===== src/rtl/fetch_pkg.sv =====
// Shared types and constants for the instruction fetch unit.
package fetch_pkg;

  typedef enum logic [1:0] {
    REQ,
    WAIT,
    HOLD
  } fetch_state_t;

  localparam logic [31:0] NOP_INST   = 32'h0000_0013;
  localparam int unsigned INST_BYTES = 4;

endpackage


===== src/rtl/pc_fetch_unit_if.sv =====
// Fetch unit bus: redirect input, instruction-memory handshake and decode-side outputs.
// if_misalign exists only when FETCH_MISALIGN_TRAP_EN is defined.
interface pc_fetch_unit_if #(
  parameter int unsigned WordSize = 32
);

  logic                stall;
  logic                branch_taken;
  logic [WordSize-1:0] branch_addr;
  logic                imem_req_valid;
  logic [WordSize-1:0] imem_req_addr;
  logic                imem_req_ready;
  logic                imem_resp_valid;
  logic [WordSize-1:0] imem_resp_data;
  logic                if_valid;
  logic [WordSize-1:0] if_pc;
  logic [WordSize-1:0] if_inst;
`ifdef FETCH_MISALIGN_TRAP_EN
  logic                if_misalign;

  modport master (
    input  stall, branch_taken, branch_addr, imem_req_ready, imem_resp_valid, imem_resp_data,
    output imem_req_valid, imem_req_addr, if_valid, if_pc, if_inst, if_misalign
  );

  modport slave (
    output stall, branch_taken, branch_addr, imem_req_ready, imem_resp_valid, imem_resp_data,
    input  imem_req_valid, imem_req_addr, if_valid, if_pc, if_inst, if_misalign
  );
`else
  modport master (
    input  stall, branch_taken, branch_addr, imem_req_ready, imem_resp_valid, imem_resp_data,
    output imem_req_valid, imem_req_addr, if_valid, if_pc, if_inst
  );

  modport slave (
    output stall, branch_taken, branch_addr, imem_req_ready, imem_resp_valid, imem_resp_data,
    input  imem_req_valid, imem_req_addr, if_valid, if_pc, if_inst
  );
`endif

endinterface


===== src/rtl/fetch_pc_reg.sv =====
// Program counter register: +4 increment on request acceptance, redirect has priority.
module fetch_pc_reg
  import fetch_pkg::*;
#(
  parameter int unsigned         WordSize    = 32,
  parameter logic [WordSize-1:0] ResetVector = '0
) (
  input  logic                clk,
  input  logic                rst,
  input  logic                inc_i,
  input  logic                redirect_i,
  input  logic [WordSize-1:0] target_i,
  output logic [WordSize-1:0] pc_o
);

  logic [WordSize-1:0] pc_d, pc_q;

  always_comb begin
    pc_d = pc_q;
    if (redirect_i) begin
      pc_d = target_i;
    end else if (inc_i) begin
      pc_d = pc_q + WordSize'(INST_BYTES);
    end
  end

  always_ff @(posedge clk or posedge rst) begin
    if (rst) begin
      pc_q <= ResetVector;
    end else begin
      pc_q <= pc_d;
    end
  end

  assign pc_o = pc_q;

endmodule


===== src/rtl/pc_fetch_unit.sv =====
// Fetch FSM: one outstanding imem request, stale-response drop, registered decode outputs.
// Optional misaligned-redirect trap enabled by FETCH_MISALIGN_TRAP_EN.
module pc_fetch_unit
  import fetch_pkg::*;
#(
  parameter int unsigned         WordSize    = 32,
  parameter logic [WordSize-1:0] ResetVector = '0
) (
  input  logic                    clk,
  input  logic                    rst,
  pc_fetch_unit_if.master         fetch_io
);

  fetch_state_t        state_q;
  logic                drop_q;
  logic                halt_q;
  logic                req_valid_q;
  logic [WordSize-1:0] req_pc_q;
  logic                if_valid_q;
  logic [WordSize-1:0] if_pc_q;
  logic [WordSize-1:0] if_inst_q;
  logic [WordSize-1:0] pc;
  logic                accept;
  logic                mis_redirect;

  assign accept = req_valid_q & fetch_io.imem_req_ready;

`ifdef FETCH_MISALIGN_TRAP_EN
  assign mis_redirect = fetch_io.branch_taken & (|fetch_io.branch_addr[1:0]);
`else
  assign mis_redirect = 1'b0;
`endif

  fetch_pc_reg #(
    .WordSize   (WordSize),
    .ResetVector(ResetVector)
  ) u_pc_reg (
    .clk       (clk),
    .rst       (rst),
    .inc_i     (accept),
    .redirect_i(fetch_io.branch_taken),
    .target_i  (fetch_io.branch_addr),
    .pc_o      (pc)
  );

  always_ff @(posedge clk or posedge rst) begin
    if (rst) begin
      state_q     <= REQ;
      drop_q      <= 1'b0;
      halt_q      <= 1'b0;
      req_valid_q <= 1'b0;
      req_pc_q    <= ResetVector;
      if_valid_q  <= 1'b0;
      if_pc_q     <= ResetVector;
      if_inst_q   <= WordSize'(NOP_INST);
    end else if (mis_redirect) begin
      // Trap: deliver a NOP tagged with the bad target and stop fetching until a fresh redirect.
      state_q     <= HOLD;
      drop_q      <= 1'b0;
      halt_q      <= 1'b1;
      req_valid_q <= 1'b0;
      if_valid_q  <= 1'b1;
      if_pc_q     <= fetch_io.branch_addr;
      if_inst_q   <= WordSize'(NOP_INST);
    end else begin
      unique case (state_q)
        REQ: begin
          if (fetch_io.branch_taken) begin
            halt_q      <= 1'b0;
            req_valid_q <= 1'b0;
            if (accept) begin
              drop_q  <= 1'b1;
              state_q <= WAIT;
            end
          end else if (accept) begin
            req_pc_q    <= pc;
            req_valid_q <= 1'b0;
            state_q     <= WAIT;
          end else if (!halt_q) begin
            req_valid_q <= 1'b1;
          end
        end
        WAIT: begin
          if (fetch_io.branch_taken) begin
            if (fetch_io.imem_resp_valid) begin
              drop_q      <= 1'b0;
              req_valid_q <= 1'b1;
              state_q     <= REQ;
            end else begin
              drop_q <= 1'b1;
            end
          end else if (fetch_io.imem_resp_valid) begin
            if (drop_q) begin
              drop_q      <= 1'b0;
              req_valid_q <= 1'b1;
              state_q     <= REQ;
            end else begin
              if_valid_q <= 1'b1;
              if_pc_q    <= req_pc_q;
              if_inst_q  <= fetch_io.imem_resp_data;
              state_q    <= HOLD;
            end
          end
        end
        HOLD: begin
          if (fetch_io.branch_taken || !fetch_io.stall) begin
            if_valid_q  <= 1'b0;
            req_valid_q <= fetch_io.branch_taken | ~halt_q;
            halt_q      <= halt_q & ~fetch_io.branch_taken;
            state_q     <= REQ;
          end
        end
        default: state_q <= REQ;
      endcase
    end
  end

  assign fetch_io.imem_req_valid = req_valid_q;
  assign fetch_io.imem_req_addr  = pc;
  assign fetch_io.if_valid       = if_valid_q;
  assign fetch_io.if_pc          = if_pc_q;
  assign fetch_io.if_inst        = if_inst_q;
`ifdef FETCH_MISALIGN_TRAP_EN
  // halt_q is only set by a trap, so a valid output while halted is the trap NOP.
  assign fetch_io.if_misalign    = halt_q & if_valid_q;
`endif

endmodule

===== src/flat_wrapper.sv =====
// flat-port wrapper written by rule: the top's interface ports become plain ports
module pc_fetch_unit_flat import fetch_pkg::*;
#(
  parameter int unsigned         WordSize    = 32,
  parameter logic [WordSize-1:0] ResetVector = '0
)
  (clk, rst, fetch_io_stall, fetch_io_branch_taken, fetch_io_branch_addr, fetch_io_imem_req_ready, fetch_io_imem_resp_valid, fetch_io_imem_resp_data, fetch_io_imem_req_valid, fetch_io_imem_req_addr, fetch_io_if_valid, fetch_io_if_pc, fetch_io_if_inst);
  pc_fetch_unit_if #(.WordSize(WordSize)) fetch_io_i ();
  input  logic clk;
  input  logic rst;
  input wire logic [$bits(fetch_io_i.stall)-1:0] fetch_io_stall;
  input wire logic [$bits(fetch_io_i.branch_taken)-1:0] fetch_io_branch_taken;
  input wire logic [$bits(fetch_io_i.branch_addr)-1:0] fetch_io_branch_addr;
  input wire logic [$bits(fetch_io_i.imem_req_ready)-1:0] fetch_io_imem_req_ready;
  input wire logic [$bits(fetch_io_i.imem_resp_valid)-1:0] fetch_io_imem_resp_valid;
  input wire logic [$bits(fetch_io_i.imem_resp_data)-1:0] fetch_io_imem_resp_data;
  output wire logic [$bits(fetch_io_i.imem_req_valid)-1:0] fetch_io_imem_req_valid;
  output wire logic [$bits(fetch_io_i.imem_req_addr)-1:0] fetch_io_imem_req_addr;
  output wire logic [$bits(fetch_io_i.if_valid)-1:0] fetch_io_if_valid;
  output wire logic [$bits(fetch_io_i.if_pc)-1:0] fetch_io_if_pc;
  output wire logic [$bits(fetch_io_i.if_inst)-1:0] fetch_io_if_inst;
  assign fetch_io_i.stall = fetch_io_stall;
  assign fetch_io_i.branch_taken = fetch_io_branch_taken;
  assign fetch_io_i.branch_addr = fetch_io_branch_addr;
  assign fetch_io_i.imem_req_ready = fetch_io_imem_req_ready;
  assign fetch_io_i.imem_resp_valid = fetch_io_imem_resp_valid;
  assign fetch_io_i.imem_resp_data = fetch_io_imem_resp_data;
  assign fetch_io_imem_req_valid = fetch_io_i.imem_req_valid;
  assign fetch_io_imem_req_addr = fetch_io_i.imem_req_addr;
  assign fetch_io_if_valid = fetch_io_i.if_valid;
  assign fetch_io_if_pc = fetch_io_i.if_pc;
  assign fetch_io_if_inst = fetch_io_i.if_inst;
  pc_fetch_unit #(.WordSize(WordSize), .ResetVector(ResetVector)) u_core (.clk(clk), .rst(rst), .fetch_io(fetch_io_i));
endmodule

===== config.mk =====
export PLATFORM = ihp-sg13g2
export DESIGN_NAME = pc_fetch_unit_flat
export DESIGN_NICKNAME = d
export VERILOG_FILES = /design/src/rtl/fetch_pkg.sv /design/src/rtl/pc_fetch_unit_if.sv /design/src/rtl/fetch_pc_reg.sv /design/src/rtl/pc_fetch_unit.sv /design/src/flat_wrapper.sv
export SDC_FILE = /design/constraint.sdc
export NUM_CORES = 1
export LEC_CHECK = 0
export BUFFER_PORTS_ARGS = -buffer_cell sg13g2_buf_2
export CORE_ASPECT_RATIO = 1.4
export CORE_MARGIN = 22
export CORE_UTILIZATION = 55
export CTS_BUF_LIST = sg13g2_buf_16
export DETAILED_ROUTE_END_ITERATION = 10
export HOLD_SLACK_MARGIN = 0.02
export PLACE_DENSITY = 0.94
export SETUP_SLACK_MARGIN = 0.05
export SLEW_MARGIN = 20
export SYNTH_ARGS = -nofsm -noshare
export SYNTH_HDL_FRONTEND = slang
export SYNTH_SLANG_ARGS = --single-unit

===== constraint.sdc =====
create_clock -name clk -period 7.8 [get_ports clk]
set_clock_uncertainty 0.2 [all_clocks]
set_input_delay 0.39 -clock clk [delete_from_list [all_inputs] [get_ports clk]]
set_output_delay 0.39 -clock clk [all_outputs]
set_load 0.05 [all_outputs]

==> flow_summary_export.csv, run 1 <==
group,metric,value,unit
run_status,status,"finished with violations",
run_status,violations,"max-fanout violations",
global_route,grt_max_degree,17,
floorplan,io_pins,168,
flow_run,cap_viol_max_count,0,
detailed_routing,routedWlPerCell,33.27,um
logic_synthesis,synth_warnings,1,
detailed_routing,drc_errors,0,
clock_tree,ctsResizeCount,0,
clock_tree,cts_tree,"done",
sta,fanout_violations,1,
logic_synthesis,syn_nets,582,
floorplan,die_y,211.5,um
logic_synthesis,synth_top_area_cell,"dfrbpq_1",
worst_setup_path,required,7.76,ns
clock_tree,holdBufCountCts,0,
floorplan,core_area,19880,um2
place,numPortBuffers,167,
clock_tree,numCtsBuffers,49,
detailed_routing,via_count,4903,
clock_tree,root_buffer,"buf_16",
layout,fin_area,14660,um2
sta,final-max-slew-violation-count,0,
clock_tree,cts_setup_buffers,0,
worst_setup_path,worstPathCellList,"nand2b_1, nor3_1, buf_1, buf_1, mux2_1",
detailed_routing,ant_nets,0,
logic_synthesis,syn_inst,512,
logic_synthesis,yosysSeqAreaShare,59.54,%
layout,drive_above_1_share,29.53,%
logic_synthesis,synth_area_leaders,"dfrbpq_1 60%, mux2_1 15%, nand3_1 2.8%",
sta,period_needed,2.029,ns
worst_setup_path,r2r-start,"u_core.state_q[1]",
clock_tree,clock-sinks,134,
place,dpl-instance-area,12410,um2
worst_setup_path,critical_path.startpoint,"u_core.state_q[1]",
place,gp_congestion,0.5652,
global_route,antenna_found_initial,0,
power,p_per_area,226.0,nW/um2
floorplan,die_width,163.7,um
clock_tree,htreeDepth,5,
detailed_routing,dr.first_iter.drc_count,337,
sta,rsz0062_at_grt,"false",
global_route,grt_use_total,9.555,%
sta,max_freq,0.4929,GHz
logic_synthesis,synthFlopType,"dfrbpq_1",
global_route,grt_overflow,0,
floorplan,num_rows,44,
logic_synthesis,synth-seq-cells,134,
detailed_routing,drt_first_pass_iters,4,
layout,final_nets,811,
clock_tree,clk_pin_slew_worst_paths,0.02,ns
sta,hold_slack,0.04082,ns
layout,num_antenna_cells,0,
power,ir_worst_vdd,0.003837,V
logic_synthesis,yosys.area.top_type_share,59.54,%
global_route,grt_pass1_vias,4803,
sta,fin_crit_sh,26.01,%
worst_setup_path,crit_type,"flop to flop",
sta,finalSetupViolations,0,
logic_synthesis,synthTopCellsByCount,"134 x dfrbpq_1, 89 x mux2_1, 37 x nand2_1",
sta,hold_violations,0,
clock_tree,cts.path.max_buffers,3,
logic_synthesis,synth.most_common_cell,"dfrbpq_1",
logic_synthesis,syn_area_per_cell,21.54,um2
sta,slew_headroom,75.18,%
place,dp_hpwl,17.97,mm
worst_setup_path,crit_slowest_cell,"nor3_1",
floorplan,tap_cells,0,
detailed_routing,via_per_inst,6.581,
power,fin_total_pwr,3.313,mW
power,power.leakage,484.5,nW
layout,syn_to_final_growth,32.96,%
detailed_routing,wl_metal2,13.64,mm
min_path,min_from,"fetch_io_imem_resp_data[0]",
logic_synthesis,netlist_area,11030,um2
worst_setup_path,cpPeakStageDelay,0.52,ns
worst_setup_path,cp_common_cell,"buf_1",
floorplan,initial_core_util,55.47,%
logic_synthesis,yosysUniqueCellTypes,30,
detailed_routing,wl_metal4,1.159,mm
sta,worstMarginPinSlew,0.6222,ns
floorplan,die-area,34620,um2
min_path,worstHoldPathType,"input pin to flop",
worst_setup_path,path_max_fanout,8,
detailed_routing,dr_wl_metal3,9.979,mm
clock_tree,clk-insertion-delay-late,0.28,ns
worst_setup_path,worst_setup_path_start_kind,"flop",
sta,finalSetupTns,0,ns
worst_setup_path,cp-end-kind,"flop",
global_route,grt_pass1_wl,36.79,mm
worst_setup_path,crit_arrival,1.99,ns
detailed_routing,routed_wl,24.78,mm
## where the power goes
part           switching, mW  internal, mW  total [mW]
combinational          0.452         0.252       0.704
sequential             0.112          1.28        1.40
clock                  0.303         0.910        1.21
## path summary, 6_finish.rpt
check / end / slack (ns) / cells after the start
max in group asynchronous: u_core.u_pc_reg.pc_o[20] / 5.88 / 8
hold reg to reg: u_core.req_pc_q[16] / 0.09 / 2
setup reg to reg: u_core.fetch_io.if_inst[25] / 5.77 / 5
min in group asynchronous: u_core.fetch_io.if_inst[18] / 0.18 / 2
hold / removal: u_core.fetch_io.if_inst[0] / 0.04 / 2
setup / recovery: u_core.fetch_io.if_inst[25] / 5.77 / 5
## final cells by class
cell class / instances / area, um2
clock buffers: 49 / 2223
flip-flops and latches: 134 / 6565
clock inverters: 6 / 32.66
fillers: 718 / 5218
multi-input cells: 321 / 3854
inverters: 12 / 65.32
repair buffers: 223 / 1921
## worst max-delay path: cells and delay by family, from the launching register on
kind          cells  cell delay [ns]
mux               1             0.23
simple gates      2             0.67
buf+inv           2             0.58
flops             1             0.23
## metrics by stage
step	util, %	worst slack [ns]	cells
3_3_place_gp	62.40	5.649	690
5_1_grt	73.75	5.641	745
4_1_cts	73.75	5.758	745
2_1_floorplan	-	4.713	512
3_5_place_dp	62.40	5.561	690
6_report	73.75	5.771	745
## cell usage in the layout (no fill, tap or decap)
cell | Yosys | routed
mux2_2 | 1 | 1
nand2b_1 | 14 | 14
a22oi_1 | 6 | 6
o21ai_1 | 33 | 33
nor3_1 | 14 | 14
nor4_1 | 5 | 5
xnor2_1 | 7 | 7
buf_16 | 0 | 49
nor4_2 | 2 | 2
dfrbpq_1 | 134 | 134
or4_1 | 5 | 5
buf_1 | 14 | 56
and3_1 | 1 | 1
or3_1 | 1 | 1
nand4_1 | 13 | 13
nand3_1 | 34 | 34
nor2b_1 | 11 | 11
or4_2 | 1 | 1
a21oi_1 | 9 | 9
and4_1 | 4 | 4
buf_2 | 15 | 167
mux2_1 | 89 | 89
nand2_1 | 37 | 37
xor2_1 | 5 | 5
nor2_1 | 16 | 16
and2_1 | 6 | 6
a21o_1 | 6 | 6
or2_1 | 1 | 1
inv_1 | 12 | 18
## metal layers
layer | vias to the layer above | global-route usage [%] | share of wire [%]
Metal5 | - | 0 | 0.024
Metal4 | 3 | 0.4309 | 4.7
Metal3 | 211 | 12.87 | 40
Metal2 | 2330 | 26.50 | 55
Metal1 | 2359 | - | -
## state kept, by name (all words and copies together) (netlist names)
signal,count
u_core.halt_q,1
u_core.drop_q,1
u_core.fetch_io.if_pc,32
u_core.state_q,2
u_core.req_pc_q,32
u_core.fetch_io.imem_req_valid,1
u_core.fetch_io.if_inst,32
u_core.u_pc_reg.pc_o,32
u_core.fetch_io.if_valid,1
## cell families (layout without fill, tap and decap cells)
group,after synthesis,after routing,synth area share [%]
compound gates,54,54,4.737
xor+xnor,12,12,1.580
buf+inv,57,290,5.513
flops,134,134,59.54
mux,90,90,14.83
simple gates,165,165,13.81
No activity file was read; power rests on OpenSTA's default activity.
==> run 2, diff against run 1 <==
--- a/config.mk
+++ b/config.mk
@@ -8,11 +8,11 @@
 export BUFFER_PORTS_ARGS = -buffer_cell sg13g2_buf_2
 export CORE_ASPECT_RATIO = 1.4
 export CORE_MARGIN = 22
-export CORE_UTILIZATION = 55
+export CORE_UTILIZATION = 48
 export CTS_BUF_LIST = sg13g2_buf_16
 export DETAILED_ROUTE_END_ITERATION = 10
 export HOLD_SLACK_MARGIN = 0.02
-export PLACE_DENSITY = 0.94
+export PLACE_DENSITY = 0.88
 export SETUP_SLACK_MARGIN = 0.05
 export SLEW_MARGIN = 20
 export SYNTH_ARGS = -nofsm -noshare
==> constraint.sdc (replaced) <==
create_clock -name clk -period 1.7 [get_ports clk]
set_clock_uncertainty 0.2 [all_clocks]
set_input_delay 0.085 -clock clk [delete_from_list [all_inputs] [get_ports clk]]
set_output_delay 0.085 -clock clk [all_outputs]
set_load 0.05 [all_outputs]
==> run 2 against run 1 <==
  * The run still ends with max-fanout violations unresolved
  * Maximum frequency rose by 30%
  * Sequential share of layout area down 4.2 points
  * Worst hold slack worse by 0.018 ns
  * Highest routed layer unchanged
  * Non-clock buffer count up 100
  * Die area up 11%
  * Final area increased by 10%
  * Global-route usage is 0.17 points higher
  * Power rose to 4.7 times the previous value
  * Sequential power grew to 4.6 times the previous value
  * Combinational power increased to 4.9 times the previous value
==> flow_summary_export.csv, run 2 (same netlist as run 1, synthesis figures left out) <==
group,metric,value,unit
floorplan,tap_cells,0,
sta,finalSetupTns,0,ns
worst_setup_path,cpPeakStageDelay,0.23,ns
worst_setup_path,crit_slowest_cell,"dfrbpq_1",
global_route,grt_use_total,9.720,%
detailed_routing,via_per_inst,6.340,
detailed_routing,routedWlPerCell,33.09,um
power,clkPwrFrac,36.2,%
power,p_int,11.38,mW
floorplan,die_width,172.1,um
clock_tree,numCtsBuffers,49,
worst_setup_path,crit_arrival,1.52,ns
sta,fin_crit_sh,91.85,%
floorplan,die-area,38430,um2
clock_tree,ctsResizeCount,0,
detailed_routing,drt_first_pass_iters,4,
layout,final_cell_mix,"174 x buf_2, 134 x dfrbpq_1, 89 x mux2_1",
global_route,grt_max_degree,17,
power,power.leakage,595.8,nW
sta,hold_violations,0,
clock_tree,root_buffer,"buf_16",
worst_setup_path,rrSetupSlack,0.14,ns
clock_tree,clock-sinks,134,
layout,mostFrequentLayoutCell,"buf_2",
worst_setup_path,critPathTopFamily,"buffers and inverters",
power,p_per_area,954.1,nW/um2
detailed_routing,routed_wl,27.97,mm
power,power.switching,4.049,mW
clock_tree,htreeDepth,5,
clock_tree,cts.path.max_buffers,3,
place,numPortBuffers,167,
global_route,grt_pass1_vias,5414,
global_route,grt_pass1_wl,41.36,mm
sta,final-max-slew-violation-count,0,
sta,fanout_violations,1,
worst_setup_path,crit_buf_inv,3,
layout,syn_to_final_growth,46.65,%
run_status,status,"finished with violations",
power,ir_worst_vdd,0.01510,V
worst_setup_path,worstPathCellList,"nand2b_1, nor3_1, buf_8, buf_4, buf_2, mux2_1",
sta,finalSetupViolations,0,
power,seqPwrFrac,41.5,%
sta,period_needed,1.561,ns
floorplan,io_pins,168,
place,gp_congestion,0.5542,
global_route,antenna_found_initial,0,
sta,max_freq,0.6404,GHz
floorplan,die_y,223.3,um
layout,final_nets,911,
detailed_routing,dr.first_iter.drc_count,229,
worst_setup_path,required,1.66,ns
worst_setup_path,path_max_fanout,8,
clock_tree,clk_pin_slew_worst_paths,0.02,ns
sta,worstMarginPinSlew,0.3825,ns
floorplan,core_area,22680,um2
detailed_routing,drc_errors,0,
sta,finalWorstSetupSlack,0.1386,ns
global_route,grt_overflow,0,
floorplan,initial_core_util,48.61,%
layout,drive_above_1_share,27.34,%
place,post-place-ws,0.1643,ns
layout,num_antenna_cells,0,
detailed_routing,via_count,5357,
place,dp_hpwl,19.00,mm
flow_run,cap_viol_max_count,0,
clock_tree,clk-insertion-delay-late,0.28,ns
worst_setup_path,crit_type,"flop to flop",
run_status,violations,"max-fanout violations",
clock_tree,cts_tree,"done",
detailed_routing,ant_nets,0,
power,comb_power_share,22.4,%
sta,slew_headroom,84.74,%
sta,rsz0062_at_grt,"false",
floorplan,num_rows,47,
power,swShare,26.25,%
min_path,worstHoldPathType,"input pin to flop",
worst_setup_path,cp-end-kind,"flop",
worst_setup_path,worst_setup_path_start_kind,"flop",
## run 2: layout make-up
| cell class | instances | area [um2] |
|---|---|---|
| Multi-Input combinational cell | 321 | 3854 |
| Clock buffer | 49 | 2223 |
| Inverter | 12 | 70.76 |
| Timing Repair Buffer | 323 | 3426 |
| Fill cell | 844 | 6514 |
| Clock inverter | 6 | 32.66 |
| Sequential cell | 134 | 6565 |
## run 2: metal layers
metal,vias to the layer above,routed length [um],global-route usage (%)
Metal4,2,1692,1.043
Metal3,214,10930,12.87
Metal5,-,9,0
Metal2,2570,15340,26.45
Metal1,2571,-,-
## run 2: final timing paths
kind                       depth (start not counted)                  start                     endpoint
setup reg to reg                                   6      u_core.state_q[1]  u_core.fetch_io.if_inst[29]
hold / removal                                     4  fetch_io_branch_taken            u_core.state_q[1]
setup / recovery                                   6      u_core.state_q[1]  u_core.fetch_io.if_inst[29]
max in group asynchronous                          5                    rst      u_core.u_pc_reg.pc_o[7]
min in group asynchronous                          4                    rst    u_core.fetch_io.if_pc[31]
hold reg to reg                                    1          u_core.halt_q                u_core.halt_q
## run 2: power by group through the flow
stage	logic, mW	registers, mW	clock network [mW]
2_1_floorplan	1.07	7.49	0
3_3_place_gp	3.18	6.33	0
6_report	3.45	6.40	5.58
4_1_cts	3.43	6.38	5.57
3_5_place_dp	3.25	6.38	0
5_1_grt	3.62	6.49	5.74
## run 2: repair_timing
action                                 CTS  global route
setup endpoints to repair                0             0
hold buffers                            79             1
endpoints found under the hold margin   80             1
setup buffers                            0             0
## run 2: through the flow
step	cell area (um2)	utilization, %	instances	hold WS, ns	power, mW
floorplan	11030	-	512	-0.04288	8.567
global placement	12610	55.58	710	0.01684	9.510
detailed placement	12610	55.58	710	0.02016	9.636
CTS	16150	71.21	844	0.02116	15.38
global route	16170	71.28	845	0.04744	15.86
finish	16170	71.28	845	0.02326	15.43
## run 2: worst register-to-register path: stages (launching register included)
cell and delay (ns):
dfrbpq_1 0.23, nand2b_1 0.15, nor3_1 0.22, buf_8 0.15, buf_4 0.13, buf_2 0.16
mux2_1 0.19
